`config.mk`:
```
export PLATFORM = asap7
export DESIGN_NAME = tick_scheduler
export DESIGN_NICKNAME = d
export VERILOG_FILES = /design/src/rtl/tick_scheduler.sv
export SDC_FILE = /design/constraint.sdc
export NUM_CORES = 1
export LEC_CHECK = 0
export BUFFER_PORTS_ARGS = -buffer_cell BUFx4_ASAP7_75t_R
export CAP_MARGIN = 40
export CORE_ASPECT_RATIO = 1.25
export CORE_MARGIN = 0.75
export CORE_UTILIZATION = 56
export CORNER = BC
export DETAILED_ROUTE_END_ITERATION = 10
export PLACE_DENSITY = 0.79
export SKIP_CTS_REPAIR_TIMING = 1
export SLEW_MARGIN = 0
export SYNTH_ARGS = -nofsm -noshare
export SYNTH_HDL_FRONTEND = slang
export SYNTH_SLANG_ARGS = --single-unit
```
`constraint.sdc`:
```
# times in ps, capacitances in fF
create_clock -name clk -period 320 [get_ports clk]
set_input_delay 48 -clock clk [delete_from_list [all_inputs] [get_ports clk]]
set_output_delay 48 -clock clk [all_outputs]
set_load 5 [all_outputs]
```
`src/rtl/tick_scheduler.sv`:
```
// Clock-enable generator: pixel, millisecond and second strobes from the board clock.
// Divide ratios can be changed at run time; a change lands only on a tick boundary or while paused.
module tick_scheduler #(
    parameter int unsigned PIX_DIV = 4,
    parameter int unsigned MS_DIV  = 100000,
    parameter int unsigned S_TICKS = 1000,
    parameter int unsigned W       = 17
) (
    input  logic         clk,
    input  logic         clr,
    input  logic         en,
    input  logic         cfg_valid,
    input  logic         cfg_sel,
    input  logic [W-1:0] cfg_div,
    output logic         cfg_ready,
    output logic         pix_tick,
    output logic         ms_tick,
    output logic         sec_tick,
    output logic [15:0]  sec_count
);

    localparam int unsigned SW = (S_TICKS > 1) ? $clog2(S_TICKS) : 1;
    localparam logic [SW-1:0] SUB_LAST = SW'(S_TICKS - 1);

    typedef enum logic {
        IDLE,
        PEND
    } cfg_state_e;

    cfg_state_e  state_q, state_d;
    logic [W-1:0] pix_cnt_q, pix_cnt_d;
    logic [W-1:0] ms_cnt_q, ms_cnt_d;
    logic [W-1:0] pix_div_q, pix_div_d;
    logic [W-1:0] ms_div_q, ms_div_d;
    logic [SW-1:0] sub_cnt_q, sub_cnt_d;
    logic [15:0]  sec_count_q, sec_count_d;
    logic         pix_tick_q, pix_tick_d;
    logic         ms_tick_q, ms_tick_d;
    logic         sec_tick_q, sec_tick_d;
    logic         cfg_sel_q, cfg_sel_d;
    logic [W-1:0] cfg_div_q, cfg_div_d;

    logic [W-1:0] pix_last;
    logic [W-1:0] ms_last;
    logic         pix_wrap;
    logic         ms_wrap;
    logic         apply;

    // A ratio of 0 behaves like 1, so the last count is 0 in both cases.
    always_comb begin
        pix_last = (pix_div_q == '0) ? '0 : pix_div_q - W'(1);
        ms_last  = (ms_div_q == '0) ? '0 : ms_div_q - W'(1);
        pix_wrap = en && (pix_cnt_q >= pix_last);
        ms_wrap  = en && (ms_cnt_q >= ms_last);
    end

    always_comb begin
        state_d     = state_q;
        pix_cnt_d   = pix_cnt_q;
        ms_cnt_d    = ms_cnt_q;
        pix_div_d   = pix_div_q;
        ms_div_d    = ms_div_q;
        sub_cnt_d   = sub_cnt_q;
        sec_count_d = sec_count_q;
        pix_tick_d  = 1'b0;
        ms_tick_d   = 1'b0;
        sec_tick_d  = 1'b0;
        cfg_sel_d   = cfg_sel_q;
        cfg_div_d   = cfg_div_q;
        apply       = 1'b0;

        if (en) begin
            pix_cnt_d  = pix_wrap ? '0 : pix_cnt_q + W'(1);
            ms_cnt_d   = ms_wrap ? '0 : ms_cnt_q + W'(1);
            pix_tick_d = pix_wrap;
            ms_tick_d  = ms_wrap;
            if (ms_wrap) begin
                if (sub_cnt_q == SUB_LAST) begin
                    sub_cnt_d   = '0;
                    sec_tick_d  = 1'b1;
                    sec_count_d = sec_count_q + 16'd1;
                end else begin
                    sub_cnt_d = sub_cnt_q + SW'(1);
                end
            end
        end

        unique case (state_q)
            IDLE: begin
                if (cfg_valid) begin
                    cfg_sel_d = cfg_sel;
                    cfg_div_d = cfg_div;
                    state_d   = PEND;
                end
            end
            PEND: begin
                apply = !en || (cfg_sel_q ? ms_wrap : pix_wrap);
                if (apply) begin
                    if (cfg_sel_q) begin
                        ms_div_d = cfg_div_q;
                        ms_cnt_d = '0;
                    end else begin
                        pix_div_d = cfg_div_q;
                        pix_cnt_d = '0;
                    end
                    state_d = IDLE;
                end
            end
            default: state_d = IDLE;
        endcase
    end

    always_ff @(posedge clk) begin
        if (clr) begin
            state_q     <= IDLE;
            pix_cnt_q   <= '0;
            ms_cnt_q    <= '0;
            pix_div_q   <= W'(PIX_DIV);
            ms_div_q    <= W'(MS_DIV);
            sub_cnt_q   <= '0;
            sec_count_q <= '0;
            pix_tick_q  <= 1'b0;
            ms_tick_q   <= 1'b0;
            sec_tick_q  <= 1'b0;
            cfg_sel_q   <= 1'b0;
            cfg_div_q   <= '0;
        end else begin
            state_q     <= state_d;
            pix_cnt_q   <= pix_cnt_d;
            ms_cnt_q    <= ms_cnt_d;
            pix_div_q   <= pix_div_d;
            ms_div_q    <= ms_div_d;
            sub_cnt_q   <= sub_cnt_d;
            sec_count_q <= sec_count_d;
            pix_tick_q  <= pix_tick_d;
            ms_tick_q   <= ms_tick_d;
            sec_tick_q  <= sec_tick_d;
            cfg_sel_q   <= cfg_sel_d;
            cfg_div_q   <= cfg_div_d;
        end
    end

    assign cfg_ready = (state_q == IDLE);
    assign pix_tick  = pix_tick_q;
    assign ms_tick   = ms_tick_q;
    assign sec_tick  = sec_tick_q;
    assign sec_count = sec_count_q;

endmodule

```
==> results of run 1 <==
-- registers in the layout (all words and copies together) (netlist names) --
name       flops
ms_div_q      17
pix_cnt_q     17
pix_div_q     17
ms_tick        1
sec_tick       1
cfg_div_q     17
cfg_sel_q      1
sec_count     16
pix_tick       1
state_q        1
ms_cnt_q      17
sub_cnt_q     10
-- cells in the mapped netlist (6+ instances only) --
cell type / number
AND2x2: 45
AND2x4: 7
AND3x1: 60
AND4x1: 32
AND5x1: 14
AO21x1: 32
AO221x1: 7
AO32x1: 6
AOI211x1: 9
AOI21x1: 16
BUFx2: 45
BUFx3: 7
DFFHQNx1: 116
INVx1: 93
NAND2x1: 74
NAND3x1: 8
NOR2x1: 34
NOR3x1: 7
OA211x2: 56
OA21x2: 15
OAI21x1: 27
OR2x2: 17
OR3x1: 42
OR4x1: 13
OR5x1: 9
XNOR2x2: 29
XOR2x2: 13
-- routing by layer --
layer  wire length [um]  track usage  vias up
M3                 1281       0.2742      364
M6                    0            0        0
M2                  796       0.2312     4556
M5                   36      0.02169        0
M1                    -            -     3377
M4                  135      0.02302       49
M7                    0            0        -
-- cells by family after synthesis --
logic type      Yosys count  share of synthesized area
xor+xnor                 43                    0.06372
flops                   116                     0.3119
fa+ha+maj                 5                   0.006049
simple gates            367                     0.3246
buf+inv                 150                    0.07877
compound gates          189                     0.2149
-- worst min path at each step --
stage          cells after the start            end     startpoint  slack, ps
2_1_floorplan                      1  sec_count[14]  sec_count[14]         41
3_3_place_gp                       1  sec_count[14]  sec_count[14]         44
3_5_place_dp                       1  sec_count[14]  sec_count[14]         44
4_1_cts                            2  cfg_div_q[14]    cfg_div[14]          9
5_1_grt                            2   cfg_div_q[1]     cfg_div[1]          7
6_report                           2      cfg_sel_q        cfg_sel         10
-- layout make-up --
class / count / area (um2)
sequential: 116 / 33.88
timing repair buffer: 190 / 18.62
inverter: 94 / 4.141
clock buffer: 21 / 4.913
tap: 114 / 3.324
clock inverter: 11 / 1.793
multi-input combinational: 605 / 68.04
fill: 897 / 56.42
-- power by group --
part           total, mW  internal (mW)  switching (mW)
clock              0.780          0.474           0.306
sequential         0.595          0.575          0.0197
combinational      0.266          0.142           0.125
total               1.64           1.19           0.450
-- critical path: stages, from the launching register on --
cell and delay, ps:
DFFHQNx1 48, AND5x2 36, AND4x2 30, BUFx6f 15, AND3x1 17, AO221x1 16, AOI211x1 13, OR4x1 34
OA221x2 33, AO31x2 18, BUFx10 21, NAND2x1 13, OA211x2 20
-- metrics by stage --
step / setup TNS, ps / utilization / cells / cell area (um2) / worst slack (ps)
3_3_place_gp: -294.8 / 0.6547 / 1100 / 125.1 / -9.409
4_1_cts: -322.8 / 0.6898 / 1132 / 131.8 / -15.41
6_report: -686.3 / 0.7048 / 1151 / 134.7 / -14.86
3_5_place_dp: -392.8 / 0.6547 / 1100 / 125.1 / -10.84
5_1_grt: -1107 / 0.7048 / 1151 / 134.7 / -17.75
2_1_floorplan: -763.4 / - / 870 / 110.6 / -27.71
==> qor.yml, run 1 <==
outcome:
  status: "finished with violations"
  violations: "setup timing"
yosys:
  syn_area_um2: 108.5
  ys_ff_latch: 116
  yosys_most_used_dff: "DFFHQNx1"
  netlist_instances: 870
  synth-seq-area-share: 0.3119
  syn_avg_cell_area_um2: 0.1247
  ys_top_cells_by_area: "DFFHQNx1 31%, OA211x2 6.0%, NAND2x1 6.0%"
  synth_top_cell_by_area: "DFFHQNx1"
  syn-num-nets: 892
  ys_types: 44
  synth_top_area_share: 0.3119
  ys_async_sr_fraction: 0
  yosys_warnings: 1
worst_hold_path:
  worstHoldPathType: "in -> reg"
detailed_routing:
  drc_errors: 0
  ant_nets: 0
  wl_mm: 2.250
  vias: 8346
  drtIter0Drc: 185
  wl_per_cell_um: 1.955
  first_pass_iters: 4
  avgViaCountPerCell: 7.251
cells_and_area:
  final_cell_mix: "128 x BUFx3, 112 x DFFHQNx1, 93 x INVx1, 74 x NAND2x1, 57 x AND3x1"
  antenna_cells: 0
  mostFrequentLayoutCell: "BUFx3"
  final_layout_size_suffix_gt1_frac: 0.4407
  final_nets: 1046
  area_growth_pct: 24.21
worst_setup_path:
  start_kind: "register"
  r2r-end: "pix_div_q[11]"
  worst_ep_arrival_time_ps: 388
  worstRegToRegCells: 12
  timing.rr.start: "pix_div_q[4]"
  startpoint: "pix_div_q[4]"
  path_class: "reg -> reg"
  end_kind: "register"
  rrSetupSlack_ps: -15
  worstPathMaxFanout: 34
  required_ps: 373
  cp-endpoint: "pix_div_q[11]"
timing:
  hold_ws_ps: 10.11
  relSlewSlack: 0.7010
  period_needed_ps: 334.9
  rsz0062_at_grt: "true"
  hold_viol: 0
  worstMarginPinSlew_ps: 95.67
  fin_skew_ps: 4.708
  worst_slack_ps: -14.86
  report.final.slew_viol_count: 0
  setup_viol: 87
  fmax_ghz: 2.986
  period_share: 1.046
clock_network:
  cts_root_buf: "BUFx4"
  cts_buffer_depth: 2
  cts_tree: "done"
  cts.sinks: 116
  insertion_delay_ps: 63
  cts_max_level: 4
  cts_buffers: 17
  clk_pin_slew_ps: 12
pwr:
  p_leak_nw: 100.8
  finalPower_mw: 1.641
  power.density_nw_per_um2: 12180
  vdd_ir_drop_max_uv: 5588
die:
  ios: 42
  start_util: 0.5674
  core_um2: 191.1
  fp.dieArea_um2: 237.9
  die_h_um: 17.06
  die_x_um: 13.95
  row_count: 57
grt:
  first_global_vias: 7643
  grt-ovfl-total: 0
  grtUsageTotal: 0.1148
  grt_pass1_wl_mm: 3.535
  grt_max_degree: 38
placed_design:
  routabilityCongestion: 0.6015
  port_buffers: 41
  dp_hpwl_mm: 1.645
job:
  maxCapViolations: 0
Power figures use the tool's default switching activity.
==> inputs of run 2 (changes only) <==
--- a/config.mk
+++ b/config.mk
@@ -9,10 +9,10 @@
 export CAP_MARGIN = 40
 export CORE_ASPECT_RATIO = 1.25
 export CORE_MARGIN = 0.75
-export CORE_UTILIZATION = 56
+export CORE_UTILIZATION = 60
 export CORNER = BC
 export DETAILED_ROUTE_END_ITERATION = 10
-export PLACE_DENSITY = 0.79
+export PLACE_DENSITY = 0.8
 export SKIP_CTS_REPAIR_TIMING = 1
 export SLEW_MARGIN = 0
 export SYNTH_ARGS = -nofsm -noshare
==> constraint.sdc (replaced) <==
# times in ps, capacitances in fF
create_clock -name clk -period 380 [get_ports clk]
set_input_delay 57 -clock clk [delete_from_list [all_inputs] [get_ports clk]]
set_output_delay 57 -clock clk [all_outputs]
set_load 5 [all_outputs]
==> run 2 against run 1 <==
The flow now finishes without violations. Sequential cell count unchanged. Sequential share of layout area increased by 2.7 points. Non-clock buffer count decreased by 115. Power fell by 19%. Largest power group unchanged.
==> qor.yml, run 2 (same netlist as run 1, synthesis figures left out) <==
outcome:
  status: "complete, no violations"  # was finished with violations
detailed_routing:
  avgViaCountPerCell: 7.760  # was 7.251
  ant_nets: 0  # unchanged
  vias: 8001  # was 8346
  drtIter0Drc: 226  # was 185
  wl_per_cell_um: 2.094  # was 1.955 um
  drc_errors: 0  # unchanged
  wl_mm: 2.159  # was 2.250 mm
  first_pass_iters: 4  # unchanged
die:
  core_um2: 178.0  # was 191.1 um2
  start_util: 0.6093  # was 0.5674
  row_count: 55  # was 57
  fp.dieArea_um2: 223.6  # was 237.9 um2
  die_x_um: 13.53  # was 13.95 um
  die_h_um: 16.53  # was 17.06 um
  ios: 42  # unchanged
cells_and_area:
  final_cells: 1031  # was 1151
  final_cell_mix: "116 x DFFHQNx1, 93 x INVx1, 74 x NAND2x1, 60 x AND3x1, 56 x OA211x2"  # was 128 x BUFx3, 112 x DFFHQNx1, 93 x INVx1, 74 x NAND2x1, 57 x AND3x1
  area_growth_pct: 12.03  # was 24.21%
  fin_util: 0.6826  # was 0.7048
  mostFrequentLayoutCell: "DFFHQNx1"  # was BUFx3
  final_nets: 930  # was 1046
  fin_area_um2: 121.5  # was 134.7 um2
  final_layout_size_suffix_gt1_frac: 0.3442  # was 0.4407
  antenna_cells: 0  # unchanged
placed_design:
  routabilityCongestion: 0.6015  # unchanged
  dpl_cell_area_um2: 114.6  # was 125.1 um2
  dp_hpwl_mm: 1.612  # was 1.645 mm
  dpl.cell_count: 999  # was 1100
  port_buffers: 41  # unchanged
  dp_slack_ps: 9.710  # was -10.84 ps
clock_network:
  cts.sinks: 116  # unchanged
  cts_buffer_depth: 2  # unchanged
  cts_max_level: 4  # unchanged
  cts_buffers: 17  # unchanged
  cts_tree: "done"  # unchanged
  cts_root_buf: "BUFx4"  # unchanged
  insertion_delay_ps: 63  # about the same
  clk_pin_slew_ps: 13  # was 12 ps
timing:
  hold_ws_ps: 18.94  # was 10.11 ps
  relSlewSlack: 0.6629  # was 0.7010
  setup_viol: 0  # was 87
  period_needed_ps: 369.7  # was 334.9 ps
  rsz0062_at_grt: "false"  # was true
  fmax_ghz: 2.705  # was 2.986 GHz
  fin_skew_ps: 4.095  # was 4.708 ps
  period_share: 0.9729  # was 1.046
  hold_viol: 0  # unchanged
  worstMarginPinSlew_ps: 107.9  # was 95.67 ps
  setup-tns-final_ps: 0  # was -686.3 ps
  worst_slack_ps: 10.28  # was -14.86 ps
  report.final.slew_viol_count: 0  # unchanged
grt:
  grtUsageTotal: 0.1206  # was 0.1148
  grt_max_degree: 38  # unchanged
  grt-ovfl-total: 0  # unchanged
  first_global_vias: 7705  # was 7643
  grt_pass1_wl_mm: 3.528  # was 3.535 mm
worst_setup_path:
  path_class: "reg -> reg"  # unchanged
  worstRegToRegCells: 10  # was 12
  startpoint: "ms_div_q[1]"  # was pix_div_q[4]
  rrSetupSlack_ps: 10  # was -15 ps
  worstPathMaxFanout: 18  # was 34
  worst_ep_arrival_time_ps: 429  # was 388 ps
  start_kind: "register"  # unchanged
  timing.rr.start: "ms_div_q[1]"  # was pix_div_q[4]
  required_ps: 440  # was 373 ps
  r2r-end: "sub_cnt_q[7]"  # was pix_div_q[11]
  end_kind: "register"  # unchanged
job:
  maxCapViolations: 0  # unchanged
pwr:
  p_leak_nw: 83.49  # was 100.8 nW
  power.density_nw_per_um2: 10910  # was 12180 nW/um2
  finalPower_mw: 1.326  # was 1.641 mW
  vdd_ir_drop_max_uv: 4048  # was 5588 uV
worst_hold_path:
  holdPathEnd: "cfg_div_q[14]"  # was cfg_sel_q
  hold_depth: 2  # unchanged
  hp-start: "cfg_div[14]"  # was cfg_sel
  worstHoldPathType: "in -> reg"  # unchanged
-- run 2: per-layer routing --
| metal | wire (um) | global-route usage |
|---|---|---|
| M7 | 0 | 0 |
| M6 | 0 | 0 |
| M5 | 58 | 0.03211 |
| M4 | 134 | 0.02684 |
| M3 | 1240 | 0.2820 |
| M2 | 726 | 0.2369 |
-- run 2: cell type report --
cell class	count	area, um2
flip-flops and latches	116	33.83
repair buffers	75	7.334
multi-input cells	604	66.09
inverters	94	4.126
well taps	110	3.208
fillers	858	56.51
clock buffers	21	4.709
clock inverters	11	2.216
-- run 2: worst max-delay path by stage --
stage	endpoint	slack [ps]	cells past startpoint
finish	sub_cnt_q[7]	10	10
global route	ms_cnt_q[12]	2	11
CTS	sub_cnt_q[7]	15	10
detailed placement	sub_cnt_q[7]	10	10
global placement	pix_cnt_q[15]	20	11
floorplan	ms_cnt_q[16]	12	11
-- run 2: critical path, cell delays in order, from the launching register on --
cell and delay [ps]:
DFFHQNx1 49, AND4x1 28, AND4x1 54, AOI211x1 35
AO32x1 31, OA22x2 21, NAND2x1 8, AND4x1 28
OA21x2 39, NOR2x1 28, OA211x2 37
-- run 2: power by group --
group / switching (mW) / leakage [nW] / internal [mW]
clock network: 0.254 / 5.76 / 0.382
logic: 0.0939 / 59.0 / 0.0913
registers: 0.0205 / 18.7 / 0.484
==> inputs of run 3 (changes only) <==
--- a/config.mk
+++ b/config.mk
@@ -6,13 +6,12 @@
 export NUM_CORES = 1
 export LEC_CHECK = 0
 export BUFFER_PORTS_ARGS = -buffer_cell BUFx4_ASAP7_75t_R
-export CAP_MARGIN = 40
 export CORE_ASPECT_RATIO = 1.25
 export CORE_MARGIN = 0.75
-export CORE_UTILIZATION = 60
+export CORE_UTILIZATION = 55
 export CORNER = BC
 export DETAILED_ROUTE_END_ITERATION = 10
-export PLACE_DENSITY = 0.8
+export PLACE_DENSITY = 0.75
 export SKIP_CTS_REPAIR_TIMING = 1
 export SLEW_MARGIN = 0
 export SYNTH_ARGS = -nofsm -noshare
==> run 3 against run 2 <==
Power decreased by 4.7%. Clock power decreased by 9.7%. Critical endpoint is now pix_cnt_q[0]. Combinational power about the same. Clock-buffer cell count decreased by 3. Non-clock buffer count unchanged. Highest routed layer unchanged. Clock skew increased by 0.80 ps. Critical path depth unchanged. Largest power group unchanged.
==> qor.yml, run 3 (same netlist as run 1, synthesis figures left out) <==
grt:
  grt-ovfl-total: 0  # unchanged
  grt_max_degree: 41  # was 38
  grtUsageTotal: 0.1089  # was 0.1206
  grtUsagem3: 0.2489  # was 0.2820
  grtUsagem2: 0.2244  # was 0.2369
  grt.busiest_layer: "M3"  # unchanged
  first_global_vias: 7470  # was 7705
  grt_pass1_wl_mm: 3.450  # was 3.528 mm
  m4_usage: 0.02785  # was 0.02684
detailed_routing:
  drtIter0Drc: 190  # was 226
  first_pass_iters: 4  # unchanged
  avgViaCountPerCell: 7.628  # was 7.760
  wl_mm: 2.115  # was 2.159 mm
  drc_errors: 0  # unchanged
  wl_per_cell_um: 2.043  # was 2.094 um
  ant_nets: 0  # unchanged
  vias: 7895  # was 8001
worst_setup_path:
  worstRegToRegCells: 10  # unchanged
  start_kind: "register"  # unchanged
  timing.rr.start: "pix_div_q[4]"  # was ms_div_q[1]
  startpoint: "pix_div_q[4]"  # was ms_div_q[1]
  path_class: "reg -> reg"  # unchanged
  worstPathMaxFanout: 34  # was 18
  required_ps: 438  # was 440 ps
  rrSetupSlack_ps: 8  # was 10 ps
  cp-endpoint: "pix_cnt_q[0]"  # was sub_cnt_q[7]
  end_kind: "register"  # unchanged
  r2r-end: "pix_cnt_q[0]"  # was sub_cnt_q[7]
  worst_ep_arrival_time_ps: 430  # was 429 ps
timing:
  hold_viol: 0  # unchanged
  report.final.slew_viol_count: 0  # unchanged
  period_needed_ps: 372.2  # was 369.7 ps
  worst_slack_ps: 7.815  # was 10.28 ps
  relSlewSlack: 0.5221  # was 0.6629
  worstMarginPinSlew_ps: 152.9  # was 107.9 ps
  period_share: 0.9794  # was 0.9729
  setup_viol: 0  # unchanged
  fmax_ghz: 2.687  # was 2.705 GHz
  rsz0062_at_grt: "false"  # unchanged
  fin_skew_ps: 4.897  # was 4.095 ps
  setup-tns-final_ps: 0  # unchanged
pwr:
  p_leak_nw: 82.37  # was 83.49 nW
  power.density_nw_per_um2: 10500  # was 10910 nW/um2
  finalPower_mw: 1.263  # was 1.326 mW
  vdd_ir_drop_max_uv: 4951  # was 4048 uV
clock_network:
  cts.sinks: 116  # unchanged
  cts_buffers: 17  # unchanged
  cts_buffer_depth: 2  # unchanged
  cts_max_level: 4  # unchanged
  cts_tree: "done"  # unchanged
  clk_pin_slew_ps: 13  # about the same
  cts_root_buf: "BUFx4"  # unchanged
  insertion_delay_ps: 63  # about the same
placed_design:
  routabilityCongestion: 0.6437  # was 0.6015
  dp_hpwl_mm: 1.591  # was 1.612 mm
  dp_slack_ps: 13.50  # was 9.710 ps
  dpl.cell_count: 1003  # was 999
  port_buffers: 41  # unchanged
worst_hold_path:
  hp-start: "cfg_div[0]"  # was cfg_div[14]
  worstHoldPathType: "in -> reg"  # unchanged
die:
  die_x_um: 14.06  # was 13.53 um
  fp.dieArea_um2: 241.8  # was 223.6 um2
  core_um2: 192.8  # was 178.0 um2
  start_util: 0.5625  # was 0.6093
  row_count: 57  # was 55
  die_h_um: 17.20  # was 16.53 um
  ios: 42  # unchanged
cells_and_area:
  fin_util: 0.6243  # was 0.6826
  antenna_cells: 0  # unchanged
  mostFrequentLayoutCell: "DFFHQNx1"  # unchanged
  final_cells: 1035  # was 1031
  regArea_um2: 33.83  # unchanged
  final_cell_mix: "116 x DFFHQNx1, 93 x INVx1, 74 x NAND2x1, 60 x AND3x1, 56 x OA211x2"  # unchanged
  multiInputGateArea_um2: 66.09  # unchanged
  n_fill_cell: 994  # was 858
  final_layout_size_suffix_gt1_frac: 0.3442  # unchanged
  area_growth_pct: 10.98  # was 12.03%
  final_nets: 930  # unchanged
job:
  maxCapViolations: 0  # unchanged
outcome:
  status: "complete, no violations"  # unchanged
[run 3: cell types whose count changed in the layout (fill, tap and decap cells not counted)]
cell / change
BUFx12: -2
BUFx12f: -1
BUFx24: -1
BUFx3: +1
CKINVDCx5p33: -1
CKINVDCx6p67: -1
INVx3: +1
INVx5: +1
INVx6: +4
INVx8: -1
[run 3: power by group]
part / switching [mW] / internal, mW
clock: 0.257 / 0.317
sequential: 0.0195 / 0.484
combinational: 0.0937 / 0.0920
total: 0.371 / 0.893
[run 3: worst min path at each step]
stage	depth (start not counted)	slack, ps	end
6_report	2	18	cfg_div_q[0]
5_1_grt	2	16	cfg_div_q[0]
4_1_cts	2	15	cfg_div_q[0]
3_5_place_dp	1	44	sec_count[14]
3_3_place_gp	1	44	sec_count[14]
2_1_floorplan	1	41	sec_count[14]
[run 3: layout make-up]
class | count | area share
clock inverters | 14 | 0.01696
clock buffers | 18 | 0.03161
multi-input cells | 604 | 0.5491
repair buffers | 75 | 0.05947
inverters | 94 | 0.03428
well taps | 114 | 0.02762
flip-flops and latches | 116 | 0.2810
[run 3: worst max-delay path: stages (launching register included)]
cell and delay, ps:
DFFHQNx1 49, AND5x1 45, AND4x1 39, AO21x1 18
AND3x1 23, XNOR2x2 27, OR4x1 31, OA221x2 31
AO31x2 16, BUFx3 32, OA211x2 46
[run 3: routing by layer]
layer | up-vias | routed length (um)
M1 | 3143 | -
M2 | 4322 | 759
M3 | 383 | 1181
M5 | 0 | 38
M6 | 0 | 0
M7 | - | 0
M4 | 47 | 135
[run 3: per-stage QoR]
step | hold slack (ps) | instance area (um2)
floorplan | 41.01 | 108.5
global placement | 43.51 | 114.5
detailed placement | 43.63 | 114.5
CTS | 14.98 | 120.4
global route | 15.51 | 120.4
finish | 18.23 | 120.4
